File: src/rtl/arbitro_fifos_if.sv
// Datapath bundle between arbitro_fifos and the eight switch FIFOs
// (four entry FIFOs FIFOE_0..3, four exit FIFOs FIFOS_0..3).
interface arbitro_fifos_if #(parameter int DATA_W = 10);
  // Handshake: the FIFOs present show-ahead heads that are valid while
  // empty_FIFOE[i]=0, and they accept pushes while alm_full_FIFOS[d]=0.
  // A word moves only on a registered pop_FIFOE[g]/push_FIFOS[d] pair,
  // and data_out carries that word in the same cycle as the pair.
  logic [3:0]          empty_FIFOE;
  logic [3:0]          alm_full_FIFOS;
  logic [4*DATA_W-1:0] data_FIFOE;
  logic [3:0]          pop_FIFOE;
  logic [3:0]          push_FIFOS;
  logic [DATA_W-1:0]   data_out;

  modport master (
    input  empty_FIFOE, alm_full_FIFOS, data_FIFOE,
    output pop_FIFOE, push_FIFOS, data_out
  );

  modport slave (
    output empty_FIFOE, alm_full_FIFOS, data_FIFOE,
    input  pop_FIFOE, push_FIFOS, data_out
  );
endinterface

File: src/rtl/arbitro_fifos.sv
// Scheduler that moves one word per cycle from the entry FIFOs to the exit FIFOs.
// Define ARB_PRIORIDAD_FIJA_EN to use fixed priority (lane 0 highest) instead of round-robin.
module arbitro_fifos #(
  parameter int         DATA_W     = 10,
  parameter logic [2:0] UMBRAL_RST = 3'd2
) (
  input  logic                  clk,
  input  logic                  rst,
  input  logic                  init,
  input  logic [2:0]            umbral_in,
  arbitro_fifos_if.master       fifo,
  output logic [2:0]            umbral,
  output logic [3:0]            Estado,
  output logic                  idle,
  output logic [7:0]            xfer_count
);

  typedef enum logic [3:0] {
    ST_RESET  = 4'b0001,
    ST_INIT   = 4'b0010,
    ST_IDLE   = 4'b0100,
    ST_ACTIVE = 4'b1000
  } state_t;

  state_t            state, state_next;
  logic [DATA_W-1:0] head [4];
  logic [1:0]        dest [4];
  logic [3:0]        elig;
  logic [1:0]        start;
  logic [1:0]        idx;
  logic [1:0]        gnt_lane;
  logic              found;
  logic              grant_en;

  // The previous grant's pop/push registers mask the lane whose head has not
  // advanced yet and the destination whose almost-full flag still lags.
  always_comb begin
    for (int i = 0; i < 4; i++) begin
      head[i] = fifo.data_FIFOE[i*DATA_W +: DATA_W];
      dest[i] = head[i][DATA_W-1 -: 2];
      elig[i] = !fifo.empty_FIFOE[i] && !fifo.alm_full_FIFOS[dest[i]] &&
                !fifo.pop_FIFOE[i] && !fifo.push_FIFOS[dest[i]];
    end
  end

  always_comb begin
    found    = 1'b0;
    gnt_lane = 2'd0;
    idx      = 2'd0;
    for (int k = 0; k < 4; k++) begin
      idx = start + 2'(k);
      if (!found && elig[idx]) begin
        found    = 1'b1;
        gnt_lane = idx;
      end
    end
  end

`ifdef ARB_PRIORIDAD_FIJA_EN
  assign start = 2'd0;
`else
  logic [1:0] ptr;

  assign start = ptr;

  always_ff @(posedge clk or negedge rst) begin
    if (!rst) begin
      ptr <= 2'd0;
    end else if (grant_en) begin
      ptr <= gnt_lane + 2'd1;
    end
  end
`endif

  always_comb begin
    state_next = state;
    grant_en   = 1'b0;
    case (state)
      ST_RESET: state_next = ST_INIT;
      ST_INIT:  if (!init) state_next = ST_IDLE;
      ST_IDLE: begin
        if (init) begin
          state_next = ST_INIT;
        end else if (found) begin
          grant_en   = 1'b1;
          state_next = ST_ACTIVE;
        end
      end
      ST_ACTIVE: begin
        if (init) begin
          state_next = ST_INIT;
        end else if (found) begin
          grant_en = 1'b1;
        end else if (fifo.push_FIFOS == 4'd0) begin
          state_next = ST_IDLE;
        end
      end
      default: state_next = ST_RESET;
    endcase
  end

  always_ff @(posedge clk or negedge rst) begin
    if (!rst) begin
      state           <= ST_RESET;
      fifo.pop_FIFOE  <= 4'd0;
      fifo.push_FIFOS <= 4'd0;
      fifo.data_out   <= '0;
      umbral          <= UMBRAL_RST;
      xfer_count      <= 8'd0;
    end else begin
      state           <= state_next;
      fifo.pop_FIFOE  <= grant_en ? (4'b0001 << gnt_lane) : 4'd0;
      fifo.push_FIFOS <= grant_en ? (4'b0001 << dest[gnt_lane]) : 4'd0;
      if (grant_en) begin
        fifo.data_out <= head[gnt_lane];
        xfer_count    <= xfer_count + 8'd1;
      end
      if (state == ST_INIT && init) begin
        umbral <= umbral_in;
      end
    end
  end

  assign Estado = state;
  assign idle   = (state == ST_IDLE) && (&fifo.empty_FIFOE);

endmodule

File: src/flat_wrapper.sv
// flat-port wrapper written by rule: the top's interface ports become plain ports
module arbitro_fifos_flat 
#(
  parameter int         DATA_W     = 10,
  parameter logic [2:0] UMBRAL_RST = 3'd2
)
  (clk, rst, init, umbral_in, umbral, Estado, idle, xfer_count, fifo_empty_FIFOE, fifo_alm_full_FIFOS, fifo_data_FIFOE, fifo_pop_FIFOE, fifo_push_FIFOS, fifo_data_out);
  arbitro_fifos_if #(.DATA_W(DATA_W)) fifo_i ();
  input  logic clk;
  input  logic rst;
  input  logic init;
  input  logic [2:0] umbral_in;
  output logic [2:0] umbral;
  output logic [3:0] Estado;
  output logic idle;
  output logic [7:0] xfer_count;
  input wire logic [$bits(fifo_i.empty_FIFOE)-1:0] fifo_empty_FIFOE;
  input wire logic [$bits(fifo_i.alm_full_FIFOS)-1:0] fifo_alm_full_FIFOS;
  input wire logic [$bits(fifo_i.data_FIFOE)-1:0] fifo_data_FIFOE;
  output wire logic [$bits(fifo_i.pop_FIFOE)-1:0] fifo_pop_FIFOE;
  output wire logic [$bits(fifo_i.push_FIFOS)-1:0] fifo_push_FIFOS;
  output wire logic [$bits(fifo_i.data_out)-1:0] fifo_data_out;
  assign fifo_i.empty_FIFOE = fifo_empty_FIFOE;
  assign fifo_i.alm_full_FIFOS = fifo_alm_full_FIFOS;
  assign fifo_i.data_FIFOE = fifo_data_FIFOE;
  assign fifo_pop_FIFOE = fifo_i.pop_FIFOE;
  assign fifo_push_FIFOS = fifo_i.push_FIFOS;
  assign fifo_data_out = fifo_i.data_out;
  arbitro_fifos #(.DATA_W(DATA_W), .UMBRAL_RST(UMBRAL_RST)) u_core (.clk(clk), .rst(rst), .init(init), .umbral_in(umbral_in), .fifo(fifo_i), .umbral(umbral), .Estado(Estado), .idle(idle), .xfer_count(xfer_count));
endmodule
File: config.mk
export PLATFORM = ihp-sg13g2
export DESIGN_NAME = arbitro_fifos_flat
export DESIGN_NICKNAME = d
export VERILOG_FILES = /design/src/rtl/arbitro_fifos_if.sv /design/src/rtl/arbitro_fifos.sv /design/src/flat_wrapper.sv
export SDC_FILE = /design/constraint.sdc
export NUM_CORES = 1
export LEC_CHECK = 0
export ABC_AREA = 1
export BUFFER_PORTS_ARGS = -buffer_cell sg13g2_buf_4
export CAP_MARGIN = 40
export CORE_ASPECT_RATIO = 1.4
export CORE_MARGIN = 20
export CORE_UTILIZATION = 50
export CTS_CLUSTER_DIAMETER = 150
export DETAILED_ROUTE_END_ITERATION = 8
export PLACE_DENSITY = 0.77
export SLEW_MARGIN = 20
export SYNTH_ARGS = -nofsm -noshare
export SYNTH_HDL_FRONTEND = slang
export SYNTH_SLANG_ARGS = --single-unit
File: constraint.sdc
create_clock -name clk -period 4.7 [get_ports clk]
set_input_delay 0.94 -clock clk [delete_from_list [all_inputs] [get_ports clk]]
set_output_delay 0.94 -clock clk [all_outputs]
set_load 0.02 [all_outputs]
# --- Word-level counts from Yosys, hierarchy flattened ---
# Index checks and enable logic that the tools add are counted.
word_totals:
  regBits: 35
  elab_cells: 122
  in_bits: 54
classes:
  magnitude_cmp: 9
  bitwise: 1
  shift: 2
  n_addsub: 5
  n_reduce_logical: 40
  n_eq_ne: 8
  n_mux: 50
ops:
  columns: ["operator", "n"]
  rows:
  - ["$mux 4", 8]
  - ["$bmux 1 s2", 12]
  - ["$lt 2x3->1 const B", 8]
  - ["$bmux 10 s2", 1]
  - ["$mux 10", 2]
  - ["$logic_not 1->1", 19]
  - ["$mux 1", 19]
  - ["$logic_and 1x1->1", 17]
  - ["$pmux 4 s4", 1]
  - ["$mux 2", 6]
  - ["$add 8x1->8 const B", 1]
  - ["$reduce_and 4->1", 2]
  - ["$shl 1x2->4 const A", 2]
  - ["$ne 3x2->1 const B", 2]
  - ["$add 2x1->2 const B", 2]
  - ["$add 2x2->2 const B", 2]
  - ["$bmux 2 s2", 1]
  - ["$eq 4x1->1 const B", 1]
  - ["$eq 4x2->1 const B", 1]
  - ["$eq 4x3->1 const B", 1]
  - ["$eq 4x4->1 const B", 1]
  - ["$logic_not 4->1", 1]
  - ["$ge 3x3->1 const B", 1]
  - ["$ne 3x3->1 const B", 1]
  - ["3 further kinds", 3]

# --- Logic depth before layout (Yosys ltp) ---
# Gate-level depths: netlist (run 1).
logic_depth:
  ltp_word: 24
  mapped_depth: 18
  mapped_depth_nobuf: 18

# --- Least setup slack after synthesis (run 1) ---
# OpenSTA, ideal clock, no wires.
synth_path:
  path_kind: "input -> register"
  start: "input fifo_alm_full_FIFOS[3]"
  end: "register, netlist name u_core.fifo.push_FIFOS[2]"
  path_stages: 16
  t_required_ps: 4579
  setup_ps: 121
  path_buffers: 0
  arrival_time_ps: 2049
  slack_ps: 2529
  cell_sequence: "nor2_2 nand2_1 nor2b_1 nor2b_2 nand3_1 nand2_2 nor2_2 nor2_2 nand2_1 nor2b_1 nor2b_2 nor2_2 nand2_2 nand2_1 nor2_2 nor2b_1"
synth_between:
  elab_chain_len: 24
  word_cells_on_any_way: 55
  classes_between: "shift: 1; mux: 31; bitwise: 1; reduce/logical: 22"
synth_lines:
  columns: ["element", "line", "source"]
  rows:
  - ["start, declared", "flat_wrapper.sv:18", "input wire logic [$bits(fifo_i.alm_full_FIFOS)-1:0] fifo_alm_full_FIFOS;"]
  - ["$bmux 1 s2", "arbitro_fifos.sv:41", "elig[i] = !fifo.empty_FIFOE[i] && !fifo.alm_full_FIFOS[dest[i]] &&"]
  - ["$mux 1 (implied by the code)", "arbitro_fifos.sv:41", null]
  - ["$logic_not 1->1", "arbitro_fifos.sv:41", null]
  - ["$logic_and 1x1->1 (2 in a row)", "arbitro_fifos.sv:41", null]
  - ["$logic_and 1x1->1", "arbitro_fifos.sv:42", "!fifo.pop_FIFOE[i] && !fifo.push_FIFOS[dest[i]];"]
  - ["$bmux 1 s2", "arbitro_fifos.sv:52", "if (!found && elig[idx]) begin"]
  - ["$mux 1 (implied by the code)", "arbitro_fifos.sv:52", null]
  - ["$mux 1", "arbitro_fifos.sv:52", null]
  - ["(+6 left out)", null, null]
  - ["$logic_not 1->1", "arbitro_fifos.sv:52", null]
  - ["$logic_and 1x1->1", "arbitro_fifos.sv:52", null]
  - ["$mux 2", "arbitro_fifos.sv:52", null]
  - ["$not 2->3 (implied by the code)", "arbitro_fifos.sv:113", "fifo.push_FIFOS <= grant_en ? (4'b0001 << dest[gnt_lane]) : 4'd0;"]
  - ["$bmux 2 s2", "arbitro_fifos.sv:113", null]
  - ["$mux 2 (implied by the code) (2 in a row)", "arbitro_fifos.sv:113", null]
  - ["$shl 1x2->4", "arbitro_fifos.sv:113", null]
  - ["$mux 4 (*)", "arbitro_fifos.sv:113", null]
# Every way passes the cells marked *; elsewhere a longest branch is shown, timed or not. The select of a mux whose other input is x is not followed.
# A chain may end at the register's enable or synchronous reset.

# --- Final worst setup path (run 1) ---
layout_path:
  start: "input fifo_data_FIFOE[39]"
  end: "register, netlist name u_core.fifo.data_out[0]"
layout_between:
  elab_chain_len: 22
  word_cells_on_any_way: 38
  classes_between: "mux: 26; bitwise: 1; reduce/logical: 11"
layout_lines:
  columns: ["element", "line", "source"]
  rows:
  - ["start, declared", "flat_wrapper.sv:19", "input wire logic [$bits(fifo_i.data_FIFOE)-1:0] fifo_data_FIFOE;"]
  - ["$bmux 1 s2", "arbitro_fifos.sv:41", null]
  - ["$mux 1 (implied by the code)", "arbitro_fifos.sv:41", null]
  - ["$logic_not 1->1", "arbitro_fifos.sv:41", null]
  - ["$logic_and 1x1->1 (2 in a row)", "arbitro_fifos.sv:41", null]
  - ["$logic_and 1x1->1 (*)", "arbitro_fifos.sv:42", null]
  - ["$bmux 1 s2", "arbitro_fifos.sv:52", null]
  - ["$mux 1 (implied by the code)", "arbitro_fifos.sv:52", null]
  - ["$mux 1", "arbitro_fifos.sv:52", null]
  - ["(+4 left out)", null, null]
  - ["$logic_and 1x1->1", "arbitro_fifos.sv:52", null]
  - ["$mux 1", "arbitro_fifos.sv:52", null]
  - ["$logic_not 1->1", "arbitro_fifos.sv:52", null]
  - ["$logic_and 1x1->1", "arbitro_fifos.sv:52", null]
  - ["$mux 2", "arbitro_fifos.sv:52", null]
  - ["$not 2->3 (implied by the code)", "arbitro_fifos.sv:115", "fifo.data_out <= head[gnt_lane];"]
  - ["$bmux 10 s2", "arbitro_fifos.sv:115", null]
  - ["$mux 10 (implied by the code) (2 in a row)", "arbitro_fifos.sv:115", null]
# Marks and branches as above.

==> Implementation_results.wiki, run 1 <==
{| class="wikitable"
! Metric !! Value
|-
| Crit path max fanout || 8
|-
| Main area contributors after synthesis || sg13g2_dfrbpq_1, sg13g2_nand2_1, sg13g2_nand3_1
|-
| Critical path buffer and inverter count || 3
|-
| Detailed placer's ending HPWL || 8310 um
|-
| Area grow syn2layout || 36.9%
|-
| Number of remaining DRC errors || 0
|-
| Number of unique standard cell types used by synthesis || 25
|-
| Arrival time of the worst setup path || 2.55 ns
|-
| Global route total overflow || 0
|-
| Number of nets in the finished design || 465
|-
| Register area || 1710 sq um
|-
| CORE AREA || 7690 sq um
|-
| Achievable frequency || 0.406 GHz
|-
| Number of fillers in the final layout || 394
|-
| Setup TNS || 0 ns
|-
| Sequential area share after synthesis || 42.9%
|-
| Pins over their fanout limit || 0
|-
| Total of cells resized after clock tree synthesis || 0
|-
| Effective utilization at floorplan || 52.0%
|-
| Final count of hold timing violations || 0
|-
| Setup repair after global routing missed its margin || false
|-
| Setup crit end kind || flip-flop
|-
| TritonCTS Sinks || 35
|-
| Post-cts hold buffer count || 0
|-
| Placed instance count || 400
|-
| Area enclosed by the die boundary || 16900 sq um
|-
| Leak || 174 nW
|-
| Final period utilization || 52.4%
|-
| Largest clock skew in the final design || 0.00669 ns
|-
| Synthesized area per cell || 13.1 sq um
|-
| Kind of critical path || in2reg
|-
| Die outline width || 116 um
|-
| Total power consumption of the routed design || 1.31 mW
|-
| Rel. slew slack || 85.3%
|-
| Detailed Route WL || 9630 um
|-
| Number of antenna repair diodes || 0
|-
| Peak supply drop || 3.08 mV
|-
| CTS Buffer Depth || 2
|-
| Final GP Congestion || 0.553
|-
| Tmin final || 2.46 ns
|-
| Total number of yosys warnings || 1
|-
| Number of nets produced by synthesis || 359
|-
| Post-CTS clock slew at the launch and capture registers of the worst setup and hold paths || 0.04 ns
|-
| Cell at the root of the clock tree || sg13g2_buf_4
|-
| Flip-flop cell with the highest count after synthesis || sg13g2_dfrbpq_1
|-
| Kind of path behind the tightest hold check || reg2reg
|-
| Clock latency reported for the late side of the worst-skew pair || 0.22 ns
|-
| Flip-flop and latch count after synthesis || 35
|-
| Post-Syn Area || 4000 sq um
|-
| Number of max-capacitance violations reported || 0
|-
| CTS tree || done
|-
| DRC violation total after the first TritonRoute iteration || 130
|-
| Well Taps || 0
|-
| Num rows || 27
|-
| Post-route non-filler standard cell count || 414
|-
| IO buf count || 87
|-
| Final number of max-transition violations || 0
|-
| Detail Route Antenna Nets || 0
|-
| Pwr dens || 239 nW/um^2
|-
| Outcome || completed
|-
| Crit path cell chain || buf_4 -> inv_1 -> nand2_1 -> nand2_1 -> nor2b_1 -> nor2b_2 -> nand2_1 -> nand2_1 -> nand2_1 -> nand2_1 -> nand3_1 -> nand3_1 -> nor2_2 -> buf_1 -> nand2_1 -> nand3_1 -> nor2b_1 -> nor2_1
|-
| Number of buffers created by CTS || 9
|-
| Number of instances in the synthesized netlist || 305
|-
| Initial antenna violation count || 0
|-
| Die outline height || 146 um
|-
| Critical path's largest stage delay || 0.32 ns
|-
| Vias || 2242
|-
| Final Hold Slack || 0.282 ns
|-
| Commonest cells post-synth || sg13g2_nand2_1, sg13g2_dfrbpq_1, sg13g2_nor2_1
|-
| Most instantiated library cell after synthesis || sg13g2_nand2_1
|-
| Largest net degree at the start of global routing || 9
|-
| Number of global-route vias before repair || 2205
|-
| Vias per std cell || 5.42
|-
| Boundary Pins || 88
|-
| Worst Path Required || 4.79 ns
|-
| Area used by multi-input combinational logic || 2120 sq um
|-
| Top cell by count, worst path || sg13g2_nand2_1
|-
| Cell family with most CP delay || simple AND/OR/NAND/NOR gates
|-
| CTS HTree Levels || 3
|-
| First-pass detailed-route iteration total || 4
|-
| First-pass GRT wire length || 15000 um
|-
| Total of endpoints with negative setup slack in the final report || 0
|-
| GRT Overall Usage || 8.04%
|-
| Fraction of post-synthesis cell area in the top cell type by area || 42.9%
|-
| Share of cells above drive strength 1 || 29.7%
|-
| Number of setup buffers added after CTS || 0
|-
| Cell taking the most area after synthesis || sg13g2_dfrbpq_1
|-
| Pin slew with the least headroom to its limit || 0.368 ns
|-
| Mean routed wirelength per cell || 23.3 um
|-
| Standard cell with the maximum stage delay on the critical path || sg13g2_nand3_1
|-
| Launching element type of the critical path || input port
|}
## flip-flops by register name (all words and copies together), names as in the netlist
name / flops
u_core.xfer_count: 8
u_core.fifo.pop_FIFOE: 4
u_core.umbral: 3
u_core.Estado: 4
u_core.ptr: 2
u_core.fifo.data_out: 10
u_core.fifo.push_FIFOS: 4
## metrics by stage
step,worst slack (ns),instance area (sq um),util (%)
floorplan,2.53,4000,-
global placement,2.07,5320,69.1
detailed placement,2.06,5320,69.1
CTS,2.29,5470,71.2
global route,2.06,5470,71.2
finish,2.24,5470,71.2
## power breakdown
part / internal, mW / switching, mW
logic: 0.251 / 0.362
registers: 0.513 / 0.0414
clock network: 0.0732 / 0.0694
## layer usage
layer	GRT usage (%)	wire (um)
Metal5	0	0
Metal4	0	282
Metal3	10.4	3650
Metal2	23.6	5700
## kinds of logic (layout without fill, tap and decap cells)
family	Yosys count	after routing	synth area share [%]
and+or+nand+nor	211	211	44.4
DFF	35	35	42.9
buffers and inverters	28	137	4.13
AOI/OAI and AO/OA	22	22	5.13
xor gates and xnor gates	7	7	2.54
muxes	2	2	0.907
## cell usage in the layout (no fill, tap or decap), drive strengths merged
master  netlist  layout
nor2b        21      21
or4           1       1
a21oi        15      15
or3           1       1
inv          24      29
xnor2         5       5
nor4          2       2
o21ai         7       7
or2           1       1
nor3         11      11
nor2         44      44
nand3        31      31
xor2          2       2
buf           4     108
nand4         4       4
dfrbpq       35      35
mux2          2       2
nand2        95      95
## path summary, 6_finish.rpt
path,cells past startpoint,to,slack [ns],start
hold / removal,1,u_core.xfer_count[7],0.28,u_core.xfer_count[7]
hold reg to reg,1,u_core.xfer_count[7],0.28,u_core.xfer_count[7]
setup reg to reg,16,u_core.fifo.data_out[0],2.79,u_core.fifo.push_FIFOS[1]
setup / recovery,18,u_core.fifo.data_out[0],2.24,fifo_data_FIFOE[39]
min in group asynchronous,1,u_core.fifo.data_out[5],0.91,rst
max in group asynchronous,3,u_core.fifo.pop_FIFOE[0],3.29,rst
## cell type report
| cell class | instances | area share, % |
|---|---|---|
| Timing Repair Buffer | 99 | 24.7 |
| Multi-Input combinational cell | 242 | 38.7 |
| Clock buffer | 9 | 2.39 |
| Clock inverter | 5 | 0.497 |
| Inverter | 24 | 2.42 |
| Sequential cell | 35 | 31.3 |
Power figures use the tool's default switching activity.
==> inputs of run 2 (changes only) <==
--- a/config.mk
+++ b/config.mk
@@ -10,10 +10,10 @@
 export CAP_MARGIN = 40
 export CORE_ASPECT_RATIO = 1.4
 export CORE_MARGIN = 20
-export CORE_UTILIZATION = 50
+export CORE_UTILIZATION = 46
 export CTS_CLUSTER_DIAMETER = 150
 export DETAILED_ROUTE_END_ITERATION = 8
-export PLACE_DENSITY = 0.77
+export PLACE_DENSITY = 0.74
 export SLEW_MARGIN = 20
 export SYNTH_ARGS = -nofsm -noshare
 export SYNTH_HDL_FRONTEND = slang
==> constraint.sdc (replaced) <==
create_clock -name clk -period 2.07 [get_ports clk]
set_input_delay 0.414 -clock clk [delete_from_list [all_inputs] [get_ports clk]]
set_output_delay 0.414 -clock clk [all_outputs]
set_load 0.02 [all_outputs]
==> run 2 against run 1 <==
Against the previous run:
- clock power is 130% higher
- largest cell class unchanged
- utilization shrank 4.7 points
- global-route usage decreased by 0.060 points
- first-iteration DRC count is 5.4% higher
- count of clock-buffer cells in the layout unchanged
- combinational power up 130%
- via count rose by 2.4%
- critical path type unchanged
- setup slack got worse by 2.0 ns
- non-clock buffer count increased by 2
- die area is 6.0% higher
- cell area rose by 0.60%
- critical path depth shrank 2
- highest routed layer unchanged
==> Implementation_results.wiki, run 2 (synthesis gave the netlist of run 1 again) <==
{| class="wikitable"
! Metric !! Value
|-
| Outcome || completed
|-
| Metal3 wirelength from detailed routing || 3990 um (+9.4%)
|-
| Number of antenna repair diodes || 0 (unchanged)
|-
| Mean routed wirelength per cell || 23.5 um (+1.1%)
|-
| First-pass detailed-route iteration total || 4 (unchanged)
|-
| Number of buffers created by CTS || 9 (unchanged)
|-
| Die outline width || 119 um (+2.8%)
|-
| CTS Buffer Depth || 2 (unchanged)
|-
| Global route total overflow || 0 (unchanged)
|-
| Cell at the root of the clock tree || sg13g2_buf_4
|-
| Area grow syn2layout || 37.7%
|-
| Detail Route Antenna Nets || 0 (unchanged)
|-
| Final count of hold timing violations || 0 (unchanged)
|-
| Final Hold Slack || 0.287 ns (+0.00408 ns)
|-
| Launching point of the worst reg2reg path || u_core.fifo.push_FIFOS[1]
|-
| Kind of critical path || in2reg
|-
| Arrival time of the worst setup path || 1.90 ns (-0.65 ns)
|-
| Worst-case hold path end point || u_core.xfer_count[7]
|-
| Share of cells above drive strength 1 || 30.0% (+0.34 points)
|-
| Largest clock skew in the final design || 0.00728 ns (+0.000588 ns)
|-
| Final number of max-transition violations || 0 (unchanged)
|-
| Effective utilization at floorplan || 48.3% (-3.7 points)
|-
| Most common library cell in the layout ignoring fill and taps || sg13g2_buf_4
|-
| Tmin final || 1.80 ns
|-
| Vias per std cell || 5.52 (+1.9%)
|-
| Pins over their fanout limit || 0 (unchanged)
|-
| Detailed placer's ending HPWL || 8360 um (+0.62%)
|-
| Final GP Congestion || 0.563 (+1.8%)
|-
| IO buf count || 87 (unchanged)
|-
| Peak supply drop || 13.6 mV (+340%)
|-
| Initial antenna violation count || 0 (unchanged)
|-
| Endpoint of the most critical register-to-register path || u_core.fifo.data_out[2]
|-
| Final period utilization || 86.8%
|-
| Number of global-route vias before repair || 2385 (+8.2%)
|-
| Boundary Pins || 88 (unchanged)
|-
| GRT Overall Usage || 7.98% (-0.060 points)
|-
| Total power consumption of the routed design || 3.01 mW (+130%)
|-
| Pin slew with the least headroom to its limit || 0.250 ns (-0.118 ns)
|-
| Detailed Route WL || 9780 um (+1.6%)
|-
| Part of the power in combinational logic || 47.4% (+0.6 points)
|-
| Number of max-capacitance violations reported || 0 (unchanged)
|-
| CTS tree || done
|-
| Post-CTS clock slew at the launch and capture registers of the worst setup and hold paths || 0.04 ns (about the same)
|-
| DRC violation total after the first TritonRoute iteration || 137 (+5.4%)
|-
| Number of fillers in the final layout || 450 (+14%)
|-
| Launching element type of the critical path || input port
|-
| Rel. slew slack || 90.0% (+4.7 points)
|-
| Total of cells resized after clock tree synthesis || 0 (unchanged)
|-
| Routed Metal2 length || 5560 um (-2.4%)
|-
| Area enclosed by the die boundary || 17900 sq um (+6.0%)
|-
| Reg2Reg Setup Slack || 0.32 ns (-2.47 ns)
|-
| Flop pwr share || 41.5% (-0.8 points)
|-
| Total of endpoints with negative setup slack in the final report || 0 (unchanged)
|-
| First-pass GRT wire length || 15400 um (+3.0%)
|-
| Number of flip-flops in the largest register || 10 (unchanged)
|-
| Clock latency reported for the late side of the worst-skew pair || 0.22 ns (about the same)
|-
| Setup repair after global routing missed its margin || false
|-
| Largest net degree at the start of global routing || 9 (unchanged)
|-
| Setup crit end kind || flip-flop
|-
| Number of nets in the finished design || 467 (+0.43%)
|-
| Internal power consumption || 1.95 mW (+130%)
|-
| Reg with most FFs || u_core.fifo.data_out
|-
| Worst Path Required || 2.17 ns (-2.62 ns)
|-
| Reg2Reg Depth || 15 (-1)
|-
| Number of setup buffers added after CTS || 0 (unchanged)
|-
| CORE AREA || 8280 sq um (+7.7%)
|-
| Crit path max fanout || 8 (unchanged)
|-
| Leak || 210 nW (+21%)
|-
| Detailed-routed wire length on Metal4 || 231 um (-18%)
|-
| Achievable frequency || 0.557 GHz
|-
| Sw frac || 35.2% (-0.85 points)
|-
| Worst Min Path Start || u_core.xfer_count[7]
|-
| Kind of path behind the tightest hold check || reg2reg
|-
| Largest regs || u_core.fifo.data_out x10, u_core.xfer_count x8
|-
| Vias || 2295 (+2.4%)
|-
| Num rows || 28 (+3.7%)
|-
| Setup TNS || 0 ns (unchanged)
|-
| TritonCTS Sinks || 35 (unchanged)
|-
| Die outline height || 150 um (+3.1%)
|-
| Hold path depth || 1 (unchanged)
|-
| Well Taps || 0 (unchanged)
|-
| Number of remaining DRC errors || 0 (unchanged)
|-
| Post-cts hold buffer count || 0 (unchanged)
|-
| Pwr dens || 547 nW/um^2 (+130%)
|-
| CTS HTree Levels || 3 (unchanged)
|-
| Net switching power of the design || 1.06 mW (+120%)
|-
| Share of power burned in the clock network || 11.1% (+0.2 points)
|-
| Top layer in use || Metal4
|-
| Highest-count cells in the layout ignoring fill and taps || sg13g2_buf_4, sg13g2_nand2_1, sg13g2_dfrbpq_1
|}
-- run 2: cell types whose count changed in the layout (fill, tap and decap cells not counted), sizes merged --
| cell | change |
|---|---|
| buf | +2 |
-- run 2: how the worst max path moves through the flow --
stage	startpoint	to	cells after the start
floorplan	fifo_alm_full_FIFOS[3]	u_core.fifo.push_FIFOS[2]	16
global placement	fifo_data_FIFOE[19]	u_core.fifo.data_out[6]	16
detailed placement	fifo_data_FIFOE[9]	u_core.fifo.data_out[6]	16
CTS	fifo_data_FIFOE[9]	u_core.fifo.data_out[5]	16
global route	fifo_data_FIFOE[9]	u_core.fifo.data_out[5]	16
finish	fifo_data_FIFOE[9]	u_core.fifo.data_out[2]	16
-- run 2: critical path, stage by stage --
cell and delay [ns]:
sg13g2_buf_4 0.07, sg13g2_inv_1 0.06, sg13g2_nand2_1 0.05, sg13g2_nand3_1 0.15
sg13g2_nand3_1 0.12, sg13g2_nand2_1 0.09, sg13g2_nor2_1 0.13, sg13g2_nand4_1 0.17
sg13g2_nand2_1 0.08, sg13g2_nor2b_2 0.09, sg13g2_nor2_2 0.16, sg13g2_buf_1 0.14
sg13g2_nand2_1 0.06, sg13g2_nand3_1 0.05, sg13g2_nor2b_1 0.03, sg13g2_nor2_1 0.04
-- run 2: metrics by stage --
step / instance area, sq um / worst slack [ns] / util [%] / instances
final: 5510 / 0.273 / 66.5 / 416
after global routing: 5510 / 0.0675 / 66.5 / 416
after detailed placement: 5350 / 0.0470 / 64.6 / 402
after floorplan: 4000 / 0.425 / - / 305
after CTS: 5510 / 0.298 / 66.5 / 416
after global placement: 5350 / 0.0870 / 64.6 / 402
-- run 2: routing by layer --
layer | up-vias | global-route usage (%)
Metal1 | 1230 | -
Metal2 | 1021 | 22.4
Metal3 | 44 | 11.1
Metal4 | 0 | 0
Metal5 | - | 0
-- run 2: area by class of cell --
class / instances / area [sq um] / area share [%]
Clock buffer: 9 / 131 / 2.37
Clock inverter: 5 / 27.2 / 0.494
Timing Repair Buffer: 101 / 1380 / 25.1
Inverter: 24 / 132 / 2.41
Sequential cell: 35 / 1710 / 31.1
Multi-Input combinational cell: 242 / 2120 / 38.5
-- run 2: power by group through the flow --
stage / combinational (mW) / clock [mW] / sequential (mW)
after global placement: 1.42 / 0 / 1.26
final: 1.43 / 0.334 / 1.25
after detailed placement: 1.43 / 0 / 1.26
after floorplan: 0.823 / 0 / 1.32
after CTS: 1.43 / 0.339 / 1.25
after global routing: 1.58 / 0.372 / 1.27
==> inputs of run 3 (changes only) <==
--- a/config.mk
+++ b/config.mk
@@ -10,10 +10,10 @@
 export CAP_MARGIN = 40
 export CORE_ASPECT_RATIO = 1.4
 export CORE_MARGIN = 20
-export CORE_UTILIZATION = 46
+export CORE_UTILIZATION = 50
 export CTS_CLUSTER_DIAMETER = 150
 export DETAILED_ROUTE_END_ITERATION = 8
-export PLACE_DENSITY = 0.74
+export PLACE_DENSITY = 0.77
 export SLEW_MARGIN = 20
 export SYNTH_ARGS = -nofsm -noshare
 export SYNTH_HDL_FRONTEND = slang
==> constraint.sdc (replaced) <==
create_clock -name clk -period 1.75 [get_ports clk]
set_input_delay 0.35 -clock clk [delete_from_list [all_inputs] [get_ports clk]]
set_output_delay 0.35 -clock clk [all_outputs]
set_load 0.02 [all_outputs]
==> run 3 against run 2 <==
Against the previous run:
- count of clock-buffer cells in the layout is the same
- sequential cell count unchanged
- sequential share of layout area is 2.5 points lower
- cell area grew 9.0%
- worst hold slack worse by 0.0038 ns
- via count up 7.9%
==> Implementation_results.wiki, run 3 (synthesis gave the netlist of run 1 again) <==
{| class="wikitable"
! Metric !! Value
|-
| Kind of path behind the tightest hold check || reg2reg
|-
| Tmin final || 1.74 ns
|-
| Pin slew with the least headroom to its limit || 0.246 ns (-0.00482 ns)
|-
| Setup crit end kind || flip-flop
|-
| First-pass GRT wire length || 15400 um (-0.33%)
|-
| Largest net degree at the start of global routing || 9 (unchanged)
|-
| CORE AREA || 7690 sq um (-7.1%)
|-
| Pwr dens || 665 nW/um^2 (+21%)
|-
| Well Taps || 0 (unchanged)
|-
| Reg with most FFs || u_core.fifo.data_out
|-
| Number of antenna repair diodes || 0 (unchanged)
|-
| Total of endpoints with negative setup slack in the final report || 0 (unchanged)
|-
| Post-cts hold buffer count || 0 (unchanged)
|-
| Effective utilization at floorplan || 52.0% (+3.7 points)
|-
| Post-CTS clock slew at the launch and capture registers of the worst setup and hold paths || 0.04 ns (about the same)
|-
| Final GP Congestion || 0.557 (-0.94%)
|-
| Crit path cell chain || nor2_2 -> nand2_2 -> nand2_2 -> nor2b_2 -> nor2b_2 -> buf_1 -> nand3_1 -> nand3_1 -> nand2_1 -> nand2_2 -> nand2_1 -> nor2b_1 -> nor2b_2 -> nor2_2 -> buf_1 -> nand2_2 -> nand2_2 -> nor2_2 -> buf_1 -> nor2_1
|-
| CTS Buffer Depth || 2 (unchanged)
|-
| Die outline width || 116 um (-2.7%)
|-
| Final non-filler cell area || 6000 sq um (+9.0%)
|-
| CTS HTree Levels || 3 (unchanged)
|-
| TritonCTS Sinks || 35 (unchanged)
|-
| Launching point of the worst reg2reg path || u_core.fifo.push_FIFOS[1]
|-
| Peak supply drop || 10.9 mV (-20%)
|-
| Initial antenna violation count || 0 (unchanged)
|-
| Area enclosed by the die boundary || 16900 sq um (-5.6%)
|-
| Total power consumption of the routed design || 3.99 mW (+32%)
|-
| DRC violation total after the first TritonRoute iteration || 141 (+2.9%)
|-
| Final count of hold timing violations || 0 (unchanged)
|-
| Detailed placer's ending HPWL || 8470 um (+1.3%)
|-
| Final period utilization || 99.3%
|-
| Number of max-capacitance violations reported || 0 (unchanged)
|-
| Crit path max fanout || 6 (-2)
|-
| Highest-count cells in the layout ignoring fill and taps || sg13g2_buf_4, sg13g2_nand2_1, sg13g2_buf_1
|-
| CTS tree || done
|-
| Kind of critical path || reg2reg
|-
| Launching element type of the critical path || flip-flop
|-
| Final number of max-transition violations || 0 (unchanged)
|-
| Mean routed wirelength per cell || 22.3 um (-5.3%)
|-
| Number of nets in the finished design || 510 (+9.2%)
|-
| Standard cell with the maximum stage delay on the critical path || sg13g2_dfrbpq_2
|-
| Placed instance count || 432 (+7.5%)
|-
| Reg2Reg Depth || 20 (+5)
|-
| Core Util, Final || 78.0% (+12 points)
|-
| Share of cells above drive strength 1 || 36.6% (+6.6 points)
|-
| Cell family with most CP delay || simple AND/OR/NAND/NOR gates
|-
| IO buf count || 87 (unchanged)
|-
| Number of buffers created by CTS || 9 (unchanged)
|-
| Pins over their fanout limit || 0 (unchanged)
|-
| Number of remaining DRC errors || 0 (unchanged)
|-
| Top cell by count, worst path || sg13g2_nand2_2
|-
| Post-place instance area || 5600 sq um (+4.6%)
|-
| Detail Route Antenna Nets || 0 (unchanged)
|-
| Most common library cell in the layout ignoring fill and taps || sg13g2_buf_4
|-
| Area grow syn2layout || 50.0%
|-
| Number of flip-flops in the largest register || 10 (unchanged)
|-
| Largest clock skew in the final design || 0.00503 ns (-0.00225 ns)
|-
| Worst-case hold path end point || u_core.xfer_count[7]
|-
| First-pass detailed-route iteration total || 4 (unchanged)
|-
| Critical path's largest stage delay || 0.20 ns (+0.03 ns)
|-
| Die outline height || 146 um (-3.0%)
|-
| Worst Path Required || 1.85 ns (-0.32 ns)
|-
| Vias || 2476 (+7.9%)
|-
| Cell at the root of the clock tree || sg13g2_buf_4
|-
| Post-route non-filler standard cell count || 459 (+10%)
|-
| Num rows || 27 (-3.6%)
|-
| Clock latency reported for the late side of the worst-skew pair || 0.23 ns (about the same)
|-
| Detailed Route WL || 10200 um (+4.5%)
|-
| Achievable frequency || 0.576 GHz
|-
| Number of global-route vias before repair || 2323 (-2.6%)
|-
| Outcome || completed
|-
| Setup repair after global routing missed its margin || true
|-
| Arrival time of the worst setup path || 1.84 ns (-0.06 ns)
|-
| Boundary Pins || 88 (unchanged)
|-
| GRT Overall Usage || 8.34% (+0.36 points)
|-
| Rel. slew slack || 90.2% (+0.19 points)
|-
| Number of fillers in the final layout || 365 (-19%)
|-
| Leak || 150 nW (-29%)
|-
| Endpoint of the most critical register-to-register path || u_core.fifo.push_FIFOS[1]
|-
| Largest regs || u_core.fifo.data_out x10, u_core.xfer_count x8
|-
| Critical path buffer and inverter count || 3 (unchanged)
|-
| Hold path depth || 1 (unchanged)
|-
| Reg2Reg Setup Slack || 0.01 ns (-0.31 ns)
|-
| Vias per std cell || 5.39 (-2.2%)
|-
| Worst Min Path Start || u_core.xfer_count[7]
|-
| Global route total overflow || 0 (unchanged)
|}
-- run 3: how the worst max path moves through the flow --
stage | from | to | slack [ns] | depth (start not counted)
3_5_place_dp | fifo_alm_full_FIFOS[3] | u_core.fifo.data_out[0] | -0.13 | 17
2_1_floorplan | fifo_alm_full_FIFOS[3] | u_core.fifo.push_FIFOS[2] | 0.17 | 16
5_1_grt | u_core.fifo.push_FIFOS[1] | u_core.fifo.data_out[3] | -0.1 | 17
6_report | u_core.fifo.push_FIFOS[1] | u_core.fifo.push_FIFOS[1] | 0.01 | 20
3_3_place_gp | fifo_alm_full_FIFOS[3] | u_core.fifo.data_out[0] | -0.1 | 17
4_1_cts | u_core.fifo.push_FIFOS[3] | u_core.fifo.data_out[0] | 0.07 | 16
-- run 3: repair_timing --
item                                    CTS  global route
setup buffers                             0            14
gates resized for setup                   0            38
endpoints found under the setup margin    0            15
-- run 3: area by class of cell --
class                   count  area, sq um  share of cell area (%)
clock buffers               9          131                    2.18
multi-input cells         242         2240                    37.3
inverters                  24          136                    2.27
repair buffers            144         1750                    29.1
flip-flops and latches     35         1720                    28.6
clock inverters             5         27.2                   0.454
-- run 3: per-stage QoR --
step                hold slack (ns)  setup WS, ns  setup TNS (ns)
global route                  0.265       -0.0981           -1.14
finish                        0.283        0.0128               0
floorplan                     0.268         0.169               0
CTS                           0.276        0.0743               0
global placement              0.275       -0.0979          -0.930
detailed placement            0.285        -0.127           -1.39
-- run 3: report_power, final --
group | switching (mW) | internal, mW
combinational | 1.12 | 0.988
clock | 0.197 | 0.197
sequential | 0.105 | 1.38
total | 1.42 | 2.56
-- run 3: layer usage --
layer   track usage, %  up-vias  wire, um
Metal5               0        -         0
Metal4           0.425        0       527
Metal3            10.5       70      3680
Metal2            24.5     1089      6010
Metal1               -     1317         -
